`src/rtl/mul_rnd_pipe.sv`:
```
// mul_rnd_pipe: two-stage pipeline that rounds a signed product to SIZE fractional zeros,
// with optional saturation and overflow flag, sticky bit and saturating counter.
module mul_rnd_pipe #(
    parameter int SIZE = 16,
    parameter int CNT_W = 8,
    localparam int W = SIZE * 5 / 2,
    localparam int U = W - SIZE
) (
    input  logic             clk,
    input  logic             rst_n,
    input  logic             in_valid,
    output logic             in_ready,
    input  logic [W-1:0]     data_in,
    input  logic [1:0]       mode,
    input  logic             sat_en,
    output logic             out_valid,
    input  logic             out_ready,
    output logic [W-1:0]     data_out,
    output logic             ovf,
    output logic             ovf_sticky,
    input  logic             ovf_clr,
    output logic [CNT_W-1:0] ovf_cnt
);
    logic             adv, in_inc, s1_valid, s1_inc, s1_sat, ovf_d, fire_ovf;
    logic [1:0]       s1_mode;
    logic [W-1:0]     s1_data, res;
    logic [U-1:0]     s1_upper, sum, max_pos;

    assign adv      = ~out_valid | out_ready;
    assign in_ready = adv;
    // ties-to-even: a bare half only rounds up when the kept LSB is odd
    assign in_inc   = mode == 2'b10 ? data_in[SIZE-1] & ((|data_in[SIZE-2:0]) | data_in[SIZE]) :
                      mode == 2'b11 ? data_in[SIZE-1] : 1'b0;
    assign max_pos  = {1'b0, {(U-1){1'b1}}};
    assign s1_upper = s1_data[W-1:SIZE];
    assign sum      = s1_upper + {{(U-1){1'b0}}, s1_inc};
    assign ovf_d    = s1_inc & (s1_upper == max_pos);
    assign res      = s1_mode == 2'b00 ? s1_data : {(ovf_d & s1_sat) ? max_pos : sum, {SIZE{1'b0}}};
    assign fire_ovf = out_valid & out_ready & ovf;

    always_ff @(posedge clk or negedge rst_n) begin
        if (!rst_n) begin
            s1_valid <= 1'b0;
            s1_data  <= '0;
            s1_mode  <= 2'b00;
            s1_sat   <= 1'b0;
            s1_inc   <= 1'b0;
        end else if (adv) begin
            s1_valid <= in_valid;
            s1_data  <= data_in;
            s1_mode  <= mode;
            s1_sat   <= sat_en;
            s1_inc   <= in_inc;
        end
    end

    always_ff @(posedge clk or negedge rst_n) begin
        if (!rst_n) begin
            out_valid <= 1'b0;
            data_out  <= '0;
            ovf       <= 1'b0;
        end else if (adv) begin
            out_valid <= s1_valid;
            data_out  <= res;
            ovf       <= ovf_d & s1_valid;
        end
    end

    // a clear colliding with an overflowed transfer leaves exactly that one event recorded
    always_ff @(posedge clk or negedge rst_n) begin
        if (!rst_n) begin
            ovf_sticky <= 1'b0;
            ovf_cnt    <= '0;
        end else if (ovf_clr) begin
            ovf_sticky <= fire_ovf;
            ovf_cnt    <= CNT_W'(fire_ovf);
        end else if (fire_ovf) begin
            ovf_sticky <= 1'b1;
            ovf_cnt    <= ovf_cnt == '1 ? ovf_cnt : ovf_cnt + CNT_W'(1);
        end
    end
endmodule

```
`config.mk`:
```
export PLATFORM = ihp-sg13g2
export DESIGN_NAME = mul_rnd_pipe
export DESIGN_NICKNAME = d
export VERILOG_FILES = /design/src/rtl/mul_rnd_pipe.sv
export SDC_FILE = /design/constraint.sdc
export NUM_CORES = 1
export LEC_CHECK = 0
export BUFFER_PORTS_ARGS = -buffer_cell sg13g2_buf_2
export CAP_MARGIN = 20
export CORE_ASPECT_RATIO = 2
export CORE_MARGIN = 18
export CORE_UTILIZATION = 60
export CTS_BUF_LIST = sg13g2_buf_8
export DETAILED_ROUTE_END_ITERATION = 10
export PLACE_DENSITY_LB_ADDON = 0.05
export SYNTH_ARGS = -nofsm -noshare
export SYNTH_HDL_FRONTEND = slang
export SYNTH_SLANG_ARGS = --single-unit
```
`constraint.sdc`:
```
create_clock -name clk -period 2.3 [get_ports clk]
set_input_delay 0.345 -clock clk [delete_from_list [all_inputs] [get_ports clk]]
set_output_delay 0.345 -clock clk [all_outputs]
set_load 0.02 [all_outputs]
```
# After elaboration in Yosys (flattened, before gate mapping)
# Index checks and enable logic that the tools add are counted.
# op_classes
n_addsub	2
eq_ne	5
mux	9
n_bitwise	9
n_reduce_logical	4
# ops
op	n
40-bit two-way mux	1
24-bit by 1-bit adder with 24-bit output	1
24-bit by 23-bit == test with 1-bit output, second input constant	1
24-bit two-way mux	1
8-bit two-way mux	3
15-bit OR reduction	1
8-bit by 1-bit adder with 8-bit output, second input constant	1
8-bit == test, second input constant	1
1-bit bitwise AND	6
2-bit == test, second input constant	2
1-bit two-way mux	4
2-bit zero test	1
2-bit inequality test, second input constant	1
1-bit OR	2
2-bit AND reduction	1
2-bit nonzero test	1
1-bit inverter	1
# word_totals
reg_bits	96
in_bits	48
out_inout_bits	52
wordCells	39

# Logic depth before layout (Yosys ltp)
# Gate-level depths: netlist (run 1).
# depth
depth_word	5
depth_mapped	7
mapped_depth_nobuf	5

# Worst setup path before layout (run 1)
# OpenSTA, ideal clock, no wires.
# synth_timing
kind	register to register
startpoint	register s1_data[28]
endpoint	register data_out[32]
setup_ns	0.117
arrival_ns	1.119
required_ns	2.183
setup_slack_ns	1.064
stages_incl_launch_ff	7
n_path_buf	1
period_less_slack_ns	1.236
path_cell_list	dfrbpq_1 -> and4_1 -> buf_8 -> nand4_1 -> nor4_2 -> a21o_1 -> a21o_1
# synth_between
elab_chain_len	5
word_cells_on_any_way	6
classes_between	add/sub (1); eq/ne (1); mux (2); bitwise (2)
# synth_lines
item	line	source
start: declaration	26	logic [W-1:0] s1_data, res;
start signal: assignment	50	s1_data <= data_in;
parallel branches: the longest is 3 deep, another holds 24-bit by 1-bit adder with 24-bit output	-	
24-bit two-way mux *	38	assign res = s1_mode == 2'b00 ? s1_data : {(ovf_d & s1_sat) ? max_pos : sum, {SIZE{1'b0}}};
40-bit two-way mux *	38	
end signal: assignment	64	data_out <= res;
end: declaration	18	output logic [W-1:0] data_out,
# Every way passes the cells marked *.
# A chain may end at the register's enable or synchronous reset.

# Final worst setup path (run 1)
# layout_timing
startpoint	register s1_data[28]
endpoint	register data_out[22]
# layout_between
elab_chain_len	5
# layout_lines
item	line	source
24-bit by 23-bit == test with 1-bit output	37	assign ovf_d = s1_inc & (s1_upper == max_pos);
1-bit bitwise AND	37	
1-bit bitwise AND	38	
24-bit two-way mux	38	
40-bit two-way mux	38	
# No other way between the ends.

==> results of run 1 <==
flip-flops by register name, summed over array words and instances (netlist names):
name,count
ovf_cnt,8
s1_data,40
data_out,40
s1_sat,1
s1_valid,1
s1_inc,1
s1_mode,2
out_valid,1
ovf,1
ovf_sticky,1
through the flow:
step | hold slack [ps] | setup WS, ps | std cells
after detailed placement | 287 | 764 | 501
after global placement | 283 | 784 | 501
after global routing | 216 | 604 | 518
after floorplan | 271 | 1060 | 383
after CTS | 220 | 741 | 518
final | 237 | 762 | 518
kinds of logic (layout without fill, tap and decap cells):
family,count (synthesis),after routing,synth area share (%)
AOI/OAI and AO/OA,61,61,8.10
xor gates and xnor gates,23,23,4.29
DFF,96,96,60.4
and+or+nand+nor,105,105,12.8
muxes,41,41,9.58
buffers and inverters,57,192,4.78
power by group through the flow:
stage | clock (W) | sequential (W) | combinational (W)
floorplan | 0 | 0.00265 | 0.000219
global placement | 0 | 0.00260 | 0.000471
detailed placement | 0 | 0.00261 | 0.000479
CTS | 0.000942 | 0.00259 | 0.000481
global route | 0.000994 | 0.00261 | 0.000520
finish | 0.000921 | 0.00259 | 0.000475
per-layer routing:
| layer | share of wire (%) | up-vias | global-route usage, % |
|---|---|---|---|
| Metal5 | 0.14 | - | 0 |
| Metal4 | 5.6 | 3 | 0.268 |
| Metal3 | 36 | 88 | 11.8 |
| Metal2 | 58 | 1504 | 27.6 |
| Metal1 | - | 1702 | - |
worst paths after layout:
| path | startpoint | to | slack [ps] |
|---|---|---|---|
| hold / removal | ovf_clr | ovf_cnt[7]$_DFFE_PN0P_ | 240 |
| setup / recovery | s1_data[28]$_DFFE_PN0P_ | data_out[22]$_DFFE_PN0P_ | 760 |
| hold reg to reg | data_out[29]$_DFFE_PN0P_ | data_out[29]$_DFFE_PN0P_ | 290 |
| min in group asynchronous | rst_n | data_out[4]$_DFFE_PN0P_ | 490 |
| setup reg to reg | s1_data[28]$_DFFE_PN0P_ | data_out[22]$_DFFE_PN0P_ | 760 |
| max in group asynchronous | rst_n | data_out[32]$_DFFE_PN0P_ | 1290 |
final cells by class:
type,count,area (µm²)
flip-flops and latches,96,4700
repair buffers,135,1170
multi-input cells,230,2710
inverters,40,218
clock buffers,17,401
fillers,566,3530
cell usage in the layout, fill, tap and decap left out:
master    Yosys  final
inv_1        40     40
nor4_2        1      1
nand2_1      17     17
a21o_1        6      6
buf_1        14     35
o21ai_1      14     14
xnor2_1      16     16
nand2b_1      2      2
and2_1        2      2
nor2b_2       1      1
nand3_1      11     11
nand4_1      15     15
nor4_1       10     10
nor2b_1       1      1
buf_2         0     99
xor2_1        7      7
dfrbpq_1     96     96
a22oi_1      31     31
a21oi_1      10     10
nor3_1       13     13
mux2_1       40     40
buf_4         2      1
mux2_2        1      1
and3_1        3      3
and4_1        5      5
buf_8         1     17
or3_1         1      1
and4_2        1      1
or2_1         2      2
nor2_1       20     20
==> flow_metrics.env, run 1 <==
export IMPL_nWellTaps=0
export IMPL_slew_headroom_pct=80.5
export IMPL_fp_dieW_um=117
export IMPL_dr_pass1_iters=4
export IMPL_vias=3297
export IMPL_cts_setup_buffers=0
export IMPL_synth_flop_cell="dfrbpq_1"
export IMPL_pwr_share_comb_pct=11.9
export IMPL_max_freq_mhz=650
export IMPL_hold_viol_final=0
export IMPL_portBuffers=99
export IMPL_p_leak_nw=280
export IMPL_drive_gt1_share_pct=23.4
export IMPL_tritoncts="built"
export IMPL_yosysSeqAreaShare_pct=60.4
export IMPL_place_area_um2=8790
export IMPL_fin_skew_ps=4.92
export IMPL_place_hpwl_um=11900
export IMPL_grt_pass1_wl_um=23400
export IMPL_period_minus_slack_ps=1540
export IMPL_crit_buf_inv=1
export IMPL_hold_buffers=0
export IMPL_grt_usage_pct=9.36
export IMPL_ctsResizeCount=0
export IMPL_finalSetupTns_ps=0
export IMPL_drt_wl_total_um=14800
export IMPL_synth_seq_cells=96
export IMPL_pwr_share_seq_pct=65.0
export IMPL_drtIter0Drc=221
export IMPL_synthTopCellsByCount="dfrbpq_1, inv_1, mux2_1, a22oi_1, nor2_1"
export IMPL_avgSynthCellArea_um2=20.3
export IMPL_routed_via_density=6.36
export IMPL_power_density_nw_per_um2=434
export IMPL_antenna_found_initial=0
export IMPL_irDropWorstVdd_v=0.00538
export IMPL_crit_path_top_delay_cell="and4_1"
export IMPL_final_cell_area_um2=9200
export IMPL_holdPathStages=2
export IMPL_worst_path_max_fanout=8
export IMPL_core_rowCount=42
export IMPL_setup_worst_path_start_class="flip-flop"
export IMPL_fin_crit_sh_pct=66.9
export IMPL_yosysTopAreaCell="dfrbpq_1"
export IMPL_cts_sinks=96
export IMPL_grt_max_degree=17
export IMPL_tightest_slew_ps=489
export IMPL_wl_per_cell_um=28.6
export IMPL_crit_family="simple AND/OR/NAND/NOR gates"
export IMPL_die_area_um2=23000
export IMPL_synth_area_um2=7780
export IMPL_initial_core_util_pct=61.1
export IMPL_setup_viol=0
export IMPL_synthCells=383
export IMPL_clk_latency_ps=230
export IMPL_slew_violations=0
export IMPL_cts_buffers=17
export IMPL_power_switching_w=0.000741
export IMPL_synth_distinct_cells=29
export IMPL_slowest_delay_ps=270
export IMPL_wl_metal3_um=5360
export IMPL_worst_ep_arrival_time_ps=1630
export IMPL_dr_wl_metal4_um=828
export IMPL_fin_util_pct=72.3
export IMPL_synth_top_cell_area_share_pct=60.4
export IMPL_drc=0
export IMPL_yosysWarnings=1
export IMPL_status="complete, but fails checks"
export IMPL_hold_class="in2reg"
export IMPL_die_h_um=197
export IMPL_htree_levels=4
export IMPL_power_internal_w=0.00325
export IMPL_syn_to_final_growth_pct=18.2
export IMPL_final_nets=568
export IMPL_ios=100
export IMPL_path_cells="and4_1 > nand4_1 > nor3_1 > nor2_1 > buf_1 > a22oi_1"
export IMPL_cp_depth=6
export IMPL_cts_buffer_depth=2
export IMPL_root_buffer="buf_8"
export IMPL_worst_r2r_path_depth=6
export IMPL_power_total_w=0.00399
export IMPL_gp_congestion=0.529
export IMPL_clock_power_share_pct=23.1
export IMPL_synth_nets=431
export IMPL_synthTopCellsByArea="dfrbpq_1, mux2_1, a22oi_1"
export IMPL_clkTransAtPathRegs_ps=30
export IMPL_switching_share_pct=18.6
export IMPL_diodes=0
export IMPL_maxCapViolCount=0
export IMPL_crit_required_ps=2390
export IMPL_rsz0062_at_grt="false"
export IMPL_core_area_um2=12700
export IMPL_ant_nets=0
export IMPL_overflow=0
export IMPL_violations="max-fanout violations"
export IMPL_drv_fanout=1
export IMPL_grt_pass1_vias=3451
export IMPL_endpoint_kind="flip-flop"
export IMPL_crit_type="reg2reg"
export IMPL_synth_most_common_cell="dfrbpq_1"
export IMPL_wl_metal2_um=8610
Power figures use the tool's default switching activity.
==> run 2, diff against run 1 <==
--- a/config.mk
+++ b/config.mk
@@ -9,7 +9,7 @@
 export CAP_MARGIN = 20
 export CORE_ASPECT_RATIO = 2
 export CORE_MARGIN = 18
-export CORE_UTILIZATION = 60
+export CORE_UTILIZATION = 50
 export CTS_BUF_LIST = sg13g2_buf_8
 export DETAILED_ROUTE_END_ITERATION = 10
 export PLACE_DENSITY_LB_ADDON = 0.05
==> constraint.sdc (replaced) <==
create_clock -name clk -period 1.3 [get_ports clk]
set_input_delay 0.195 -clock clk [delete_from_list [all_inputs] [get_ports clk]]
set_output_delay 0.195 -clock clk [all_outputs]
set_load 0.02 [all_outputs]
==> run 2 against run 1 <==
  * The run still ends with max-fanout violations unresolved
  * Sequential cell count unchanged
  * Count of clock-buffer cells in the layout unchanged
  * Wire length up 7.8%
  * Combinational power up 96%
  * Fmax up 22%
  * Global-route usage down 0.88 points
  * Critical path depth up 1
  * Worst hold slack worse by 140 ps
  * Via count up 2.8%
  * Final area up 4.3%
  * Cell count up 7.7%
  * Utilization down 9.4 points
  * Critical path type unchanged
  * Largest power group unchanged
==> flow_metrics.env, run 2 (synthesis gave the netlist of run 1 again) <==
export IMPL_status="complete, but fails checks"
export IMPL_violations="max-fanout violations"
export IMPL_cts_buffers=17
export IMPL_hold_class="in2reg"
export IMPL_drt_wl_total_um=16000
export IMPL_nWellTaps=0
export IMPL_wl_per_cell_um=28.6
export IMPL_wl_metal3_um=6310
export IMPL_drtIter0Drc=132
export IMPL_core_rowCount=46
export IMPL_fp_dieW_um=124
export IMPL_dr_wl_metal4_um=486
export IMPL_pre_cts_ws_ps=44.5
export IMPL_worst_r2r_path_depth=7
export IMPL_gp_congestion=0.531
export IMPL_place_hpwl_um=12900
export IMPL_min_to="ovf_cnt[7]$_DFFE_PN0P_"
export IMPL_p_leak_nw=415
export IMPL_min_from="ovf_clr"
export IMPL_ios=100
export IMPL_hold_buffers=0
export IMPL_max_freq_mhz=793
export IMPL_antenna_found_initial=0
export IMPL_fin_skew_ps=3.32
export IMPL_fin_crit_sh_pct=97.0
export IMPL_die_area_um2=26400
export IMPL_overflow=0
export IMPL_clk_latency_ps=230
export IMPL_clkTransAtPathRegs_ps=30
export IMPL_maxCapViolCount=0
export IMPL_period_minus_slack_ps=1260
export IMPL_diodes=0
export IMPL_tightest_slew_ps=358
export IMPL_holdPathStages=2
export IMPL_final_cell_area_um2=9590
export IMPL_power_density_nw_per_um2=741
export IMPL_final_nets=608
export IMPL_routed_via_density=6.07
export IMPL_path_cells="and4_1 > nand4_1 > buf_1 > nor4_2 > buf_1 > a21oi_1 > o21ai_1"
export IMPL_core_area_um2=15300
export IMPL_drv_fanout=1
export IMPL_worst_path_max_fanout=4
export IMPL_fillers=773
export IMPL_cts_buffer_depth=2
export IMPL_endpoint_kind="flip-flop"
export IMPL_wl_metal2_um=9180
export IMPL_grt_pass1_vias=3581
export IMPL_layout_commonest_cell="buf_2"
export IMPL_slew_violations=0
export IMPL_crit_type="reg2reg"
export IMPL_initial_core_util_pct=51.0
export IMPL_finalHoldWorstSlack_ps=96.5
export IMPL_tritoncts="built"
export IMPL_vias=3389
export IMPL_rr_startpoint="s1_data[20]$_DFFE_PN0P_"
export IMPL_reg_top3="data_out: 40 flops, s1_data: 40 flops, ovf_cnt: 8 flops"
export IMPL_hold_viol_final=0
export IMPL_register_area_um2=4710
export IMPL_die_h_um=212
export IMPL_reg2reg_to="data_out[34]$_DFFE_PN0P_"
export IMPL_irDropWorstVdd_v=0.00736
export IMPL_drc=0
export IMPL_multi_input_comb_area_um2=2740
export IMPL_drive_gt1_share_pct=26.2
export IMPL_layout_common_cells="buf_2, dfrbpq_1, buf_1"
export IMPL_setup_worst_path_start_class="flip-flop"
export IMPL_slowest_delay_ps=230
export IMPL_grt_max_degree=17
export IMPL_cts_sinks=96
export IMPL_portBuffers=99
export IMPL_critPathMostFrequentCell="buf_1"
export IMPL_htree_levels=4
export IMPL_crit_required_ps=1400
export IMPL_dr_pass1_iters=4
export IMPL_crit_path_top_delay_cell="nor4_2"
export IMPL_worst_ep_arrival_time_ps=1360
export IMPL_setup_viol=0
export IMPL_root_buffer="buf_8"
export IMPL_syn_to_final_growth_pct=23.3
export IMPL_finalSetupTns_ps=0
export IMPL_grt_pass1_wl_um=24400
export IMPL_slew_headroom_pct=85.7
export IMPL_grt_usage_pct=8.48
export IMPL_ant_nets=0
export IMPL_r2r_slack_ps=40
export IMPL_place_area_um2=9080
export IMPL_layout_setup_ws_ps=38.4
==> run 2: cell types whose count changed in the layout (fill, tap and decap cells not counted), moves of 2 or more <==
cell	change
buf_8	+2
buf_1	+21
nor4_2	+3
dfrbpq_2	+2
nor4_1	-3
dfrbpq_1	-2
buf_2	+16
==> run 2: how the worst max path moves through the flow <==
stage / depth (start not counted) / slack [ps] / startpoint / end
2_1_floorplan: 6 / 60 / s1_data[28]$_DFFE_PN0P_ / data_out[32]$_DFFE_PN0P_
6_report: 7 / 40 / s1_data[20]$_DFFE_PN0P_ / data_out[34]$_DFFE_PN0P_
3_5_place_dp: 7 / 40 / s1_data[21]$_DFFE_PN0P_ / data_out[27]$_DFFE_PN0P_
4_1_cts: 5 / 0.05 / out_valid$_DFFE_PN0P_ / in_ready
5_1_grt: 7 / -20 / s1_data[21]$_DFFE_PN0P_ / data_out[27]$_DFFE_PN0P_
3_3_place_gp: 6 / 70 / s1_data[18]$_DFFE_PN0P_ / data_out[30]$_DFFE_PN0P_
==> run 2: power breakdown <==
group          internal [W]  total (W)  switching [W]
clock              0.000951    0.00163       0.000674
combinational      0.000426   0.000929       0.000503
sequential          0.00441    0.00456       0.000151
==> run 2: area by class of cell <==
| class | count | area share [%] |
|---|---|---|
| Clock buffer | 17 | 4.18 |
| Timing Repair Buffer | 175 | 15.9 |
| Sequential cell | 96 | 49.1 |
| Multi-Input combinational cell | 230 | 28.6 |
| Inverter | 40 | 2.27 |
==> run 2: stage by stage <==
step                std cells  util, %  total power, W
floorplan                 383        -         0.00507
global placement          533     59.4         0.00550
detailed placement        534     59.5         0.00552
CTS                       551     62.1         0.00715
global route              558     62.8         0.00735
finish                    558     62.8         0.00711
==> run 2: what timing repair did <==
item	CTS	global route
resized for setup	0	13
endpoints found under the setup margin	0	22
setup buffers	0	7
==> run 2: per-layer routing <==
layer / up-vias / share of wire, % / global-route usage (%)
Metal2: 1549 / 57 / 23.8
Metal1: 1780 / - / -
Metal3: 60 / 40 / 11.6
Metal4: 0 / 3.0 / 0.0893
Metal5: - / 0 / 0
==> run 2: critical path: cells and delay by family (launching register included) <==
| family | cells | cell delay [ps] |
|---|---|---|
| simple gates | 3 | 570 |
| flops | 1 | 200 |
| compound gates | 2 | 100 |
| buf+inv | 2 | 270 |
==> run 3, diff against run 2 <==
--- a/config.mk
+++ b/config.mk
@@ -7,12 +7,12 @@
 export LEC_CHECK = 0
 export BUFFER_PORTS_ARGS = -buffer_cell sg13g2_buf_2
 export CAP_MARGIN = 20
-export CORE_ASPECT_RATIO = 2
 export CORE_MARGIN = 18
 export CORE_UTILIZATION = 50
 export CTS_BUF_LIST = sg13g2_buf_8
 export DETAILED_ROUTE_END_ITERATION = 10
 export PLACE_DENSITY_LB_ADDON = 0.05
+export SETUP_SLACK_MARGIN = 0.3
 export SYNTH_ARGS = -nofsm -noshare
 export SYNTH_HDL_FRONTEND = slang
 export SYNTH_SLANG_ARGS = --single-unit
==> run 3 against run 2 <==
  * The run still ends with max-fanout violations unresolved
  * Count of clock-buffer cells in the layout stayed put
  * Die area is 2.1% lower
  * Combinational power is 12% higher
  * First-iteration DRC count is 20% higher
  * Final area is 8.2% higher
  * Sequential cell count stayed put
  * Clock skew is 3.2 ps higher
  * Worst hold slack better by 14 ps
==> flow_metrics.env, run 3 (synthesis gave the netlist of run 1 again) <==
export IMPL_endpoint_kind="flip-flop"
export IMPL_die_h_um=161
export IMPL_cts_buffers=17
export IMPL_vias=3545
export IMPL_gp_congestion=0.523
export IMPL_power_internal_w=0.00591
export IMPL_fp_dieW_um=161
export IMPL_layout_common_cells="buf_2, dfrbpq_1, buf_1"
export IMPL_clock_power_share_pct=23.7
export IMPL_fin_skew_ps=6.50
export IMPL_grt_pass1_wl_um=24900
export IMPL_setup_worst_path_start_class="flip-flop"
export IMPL_rsz0062_at_grt="true"
export IMPL_switching_share_pct=19.6
export IMPL_core_rowCount=32
export IMPL_wl_per_cell_um=26.9
export IMPL_dr_pass1_iters=4
export IMPL_diodes=0
export IMPL_ant_nets=0
export IMPL_grt_pass1_vias=3748
export IMPL_tightest_slew_ps=281
export IMPL_maxCapViolCount=0
export IMPL_pwr_share_seq_pct=62.1
export IMPL_power_switching_w=0.00144
export IMPL_drv_fanout=1
export IMPL_antenna_found_initial=0
export IMPL_initial_core_util_pct=51.7
export IMPL_irDropWorstVdd_v=0.0100
export IMPL_slew_headroom_pct=88.8
export IMPL_syn_to_final_growth_pct=33.3
export IMPL_routed_via_density=5.84
export IMPL_grt_usage_pct=8.38
export IMPL_finalSetupTns_ps=0
export IMPL_clk_latency_ps=230
export IMPL_period_minus_slack_ps=1190
export IMPL_die_area_um2=25800
export IMPL_place_hpwl_um=12200
export IMPL_hold_viol_final=0
export IMPL_fin_crit_sh_pct=91.2
export IMPL_drt_wl_total_um=16300
export IMPL_pwr_share_comb_pct=14.2
export IMPL_htree_levels=4
export IMPL_violations="max-fanout violations"
export IMPL_status="complete, but fails checks"
export IMPL_cts_sinks=96
export IMPL_worst_r2r_path_depth=8
export IMPL_clkTransAtPathRegs_ps=30
export IMPL_finalHoldWorstSlack_ps=111
export IMPL_grt_max_degree=17
export IMPL_p_leak_nw=367
export IMPL_layout_setup_ws_ps=114
export IMPL_ios=100
export IMPL_worst_ep_arrival_time_ps=1280
export IMPL_root_buffer="buf_8"
export IMPL_power_density_nw_per_um2=709
export IMPL_slew_violations=0
export IMPL_nWellTaps=0
export IMPL_overflow=0
export IMPL_max_freq_mhz=843
export IMPL_core_area_um2=15000
export IMPL_crit_required_ps=1400
export IMPL_final_nets=644
export IMPL_hold_class="in2reg"
export IMPL_crit_type="reg2reg"
export IMPL_holdPathStages=2
export IMPL_portBuffers=99
export IMPL_drtIter0Drc=159
export IMPL_worst_path_max_fanout=7
export IMPL_setup_viol=0
export IMPL_pre_cts_ws_ps=22.2
export IMPL_cts_buffer_depth=2
export IMPL_tritoncts="built"
export IMPL_reg_top3="data_out: 40 flops, s1_data: 40 flops, ovf_cnt: 8 flops"
export IMPL_drive_gt1_share_pct=32.5
export IMPL_drc=0
export IMPL_layout_commonest_cell="buf_2"
run 3: repair_timing:
item                                    CTS  global route
pin swaps                                31            23
hold buffers                              0             0
gates resized for setup                  37            33
setup buffers                            28            22
endpoints found under the setup margin   76            80
run 3: path summary, 6_finish.rpt:
kind	from	endpoint	slack, ps
min in group asynchronous	rst_n	data_out[11]$_DFFE_PN0P_	220
setup / recovery	s1_data[17]$_DFFE_PN0P_	data_out[37]$_DFFE_PN0P_	110
max in group asynchronous	rst_n	s1_data[29]$_DFFE_PN0P_	680
hold reg to reg	data_out[28]$_DFFE_PN0P_	data_out[28]$_DFFE_PN0P_	300
hold / removal	ovf_clr	ovf_cnt[2]$_DFFE_PN0P_	110
setup reg to reg	s1_data[17]$_DFFE_PN0P_	data_out[37]$_DFFE_PN0P_	110
run 3: final cells by class:
| cell class | count | area [µm²] |
|---|---|---|
| clock buffer | 17 | 401 |
| timing repair buffer | 211 | 2070 |
| multi-input combinational | 230 | 2880 |
| inverter | 40 | 223 |
| sequential | 96 | 4730 |
| clock inverter | 13 | 70.8 |
| fill | 697 | 4660 |
run 3: per-stage QoR:
step / total power [W] / area, µm² / utilization, % / instances
finish: 0.00736 / 10400 / 69.0 / 607
global route: 0.00760 / 10400 / 69.0 / 607
CTS: 0.00732 / 9990 / 66.4 / 585
detailed placement: 0.00552 / 9100 / 60.5 / 527
global placement: 0.00550 / 9100 / 60.5 / 527
floorplan: 0.00508 / 7860 / - / 383
run 3: per-layer routing:
layer   routed length [µm]  part of all wire [%]  GRT usage, %
Metal5                   0                     0             0
Metal4                 144                  0.88             0
Metal3                7160                    44          13.3
Metal2                9000                    55          21.2
run 3: worst max-delay path, stage by stage, from the launching register on:
cell	delay (ps)
dfrbpq_2	190
and4_1	190
buf_1	80
nand4_1	80
buf_2	110
nor4_2	150
buf_4	160
a21oi_1	40
o21ai_1	50
run 3: power groups by stage:
stage | logic (W) | clock network [W] | registers, W
6_report | 0.00104 | 0.00174 | 0.00457
5_1_grt | 0.00113 | 0.00187 | 0.00460
3_5_place_dp | 0.000918 | 0 | 0.00460
4_1_cts | 0.000985 | 0.00177 | 0.00457
2_1_floorplan | 0.000392 | 0 | 0.00469
3_3_place_gp | 0.000905 | 0 | 0.00459
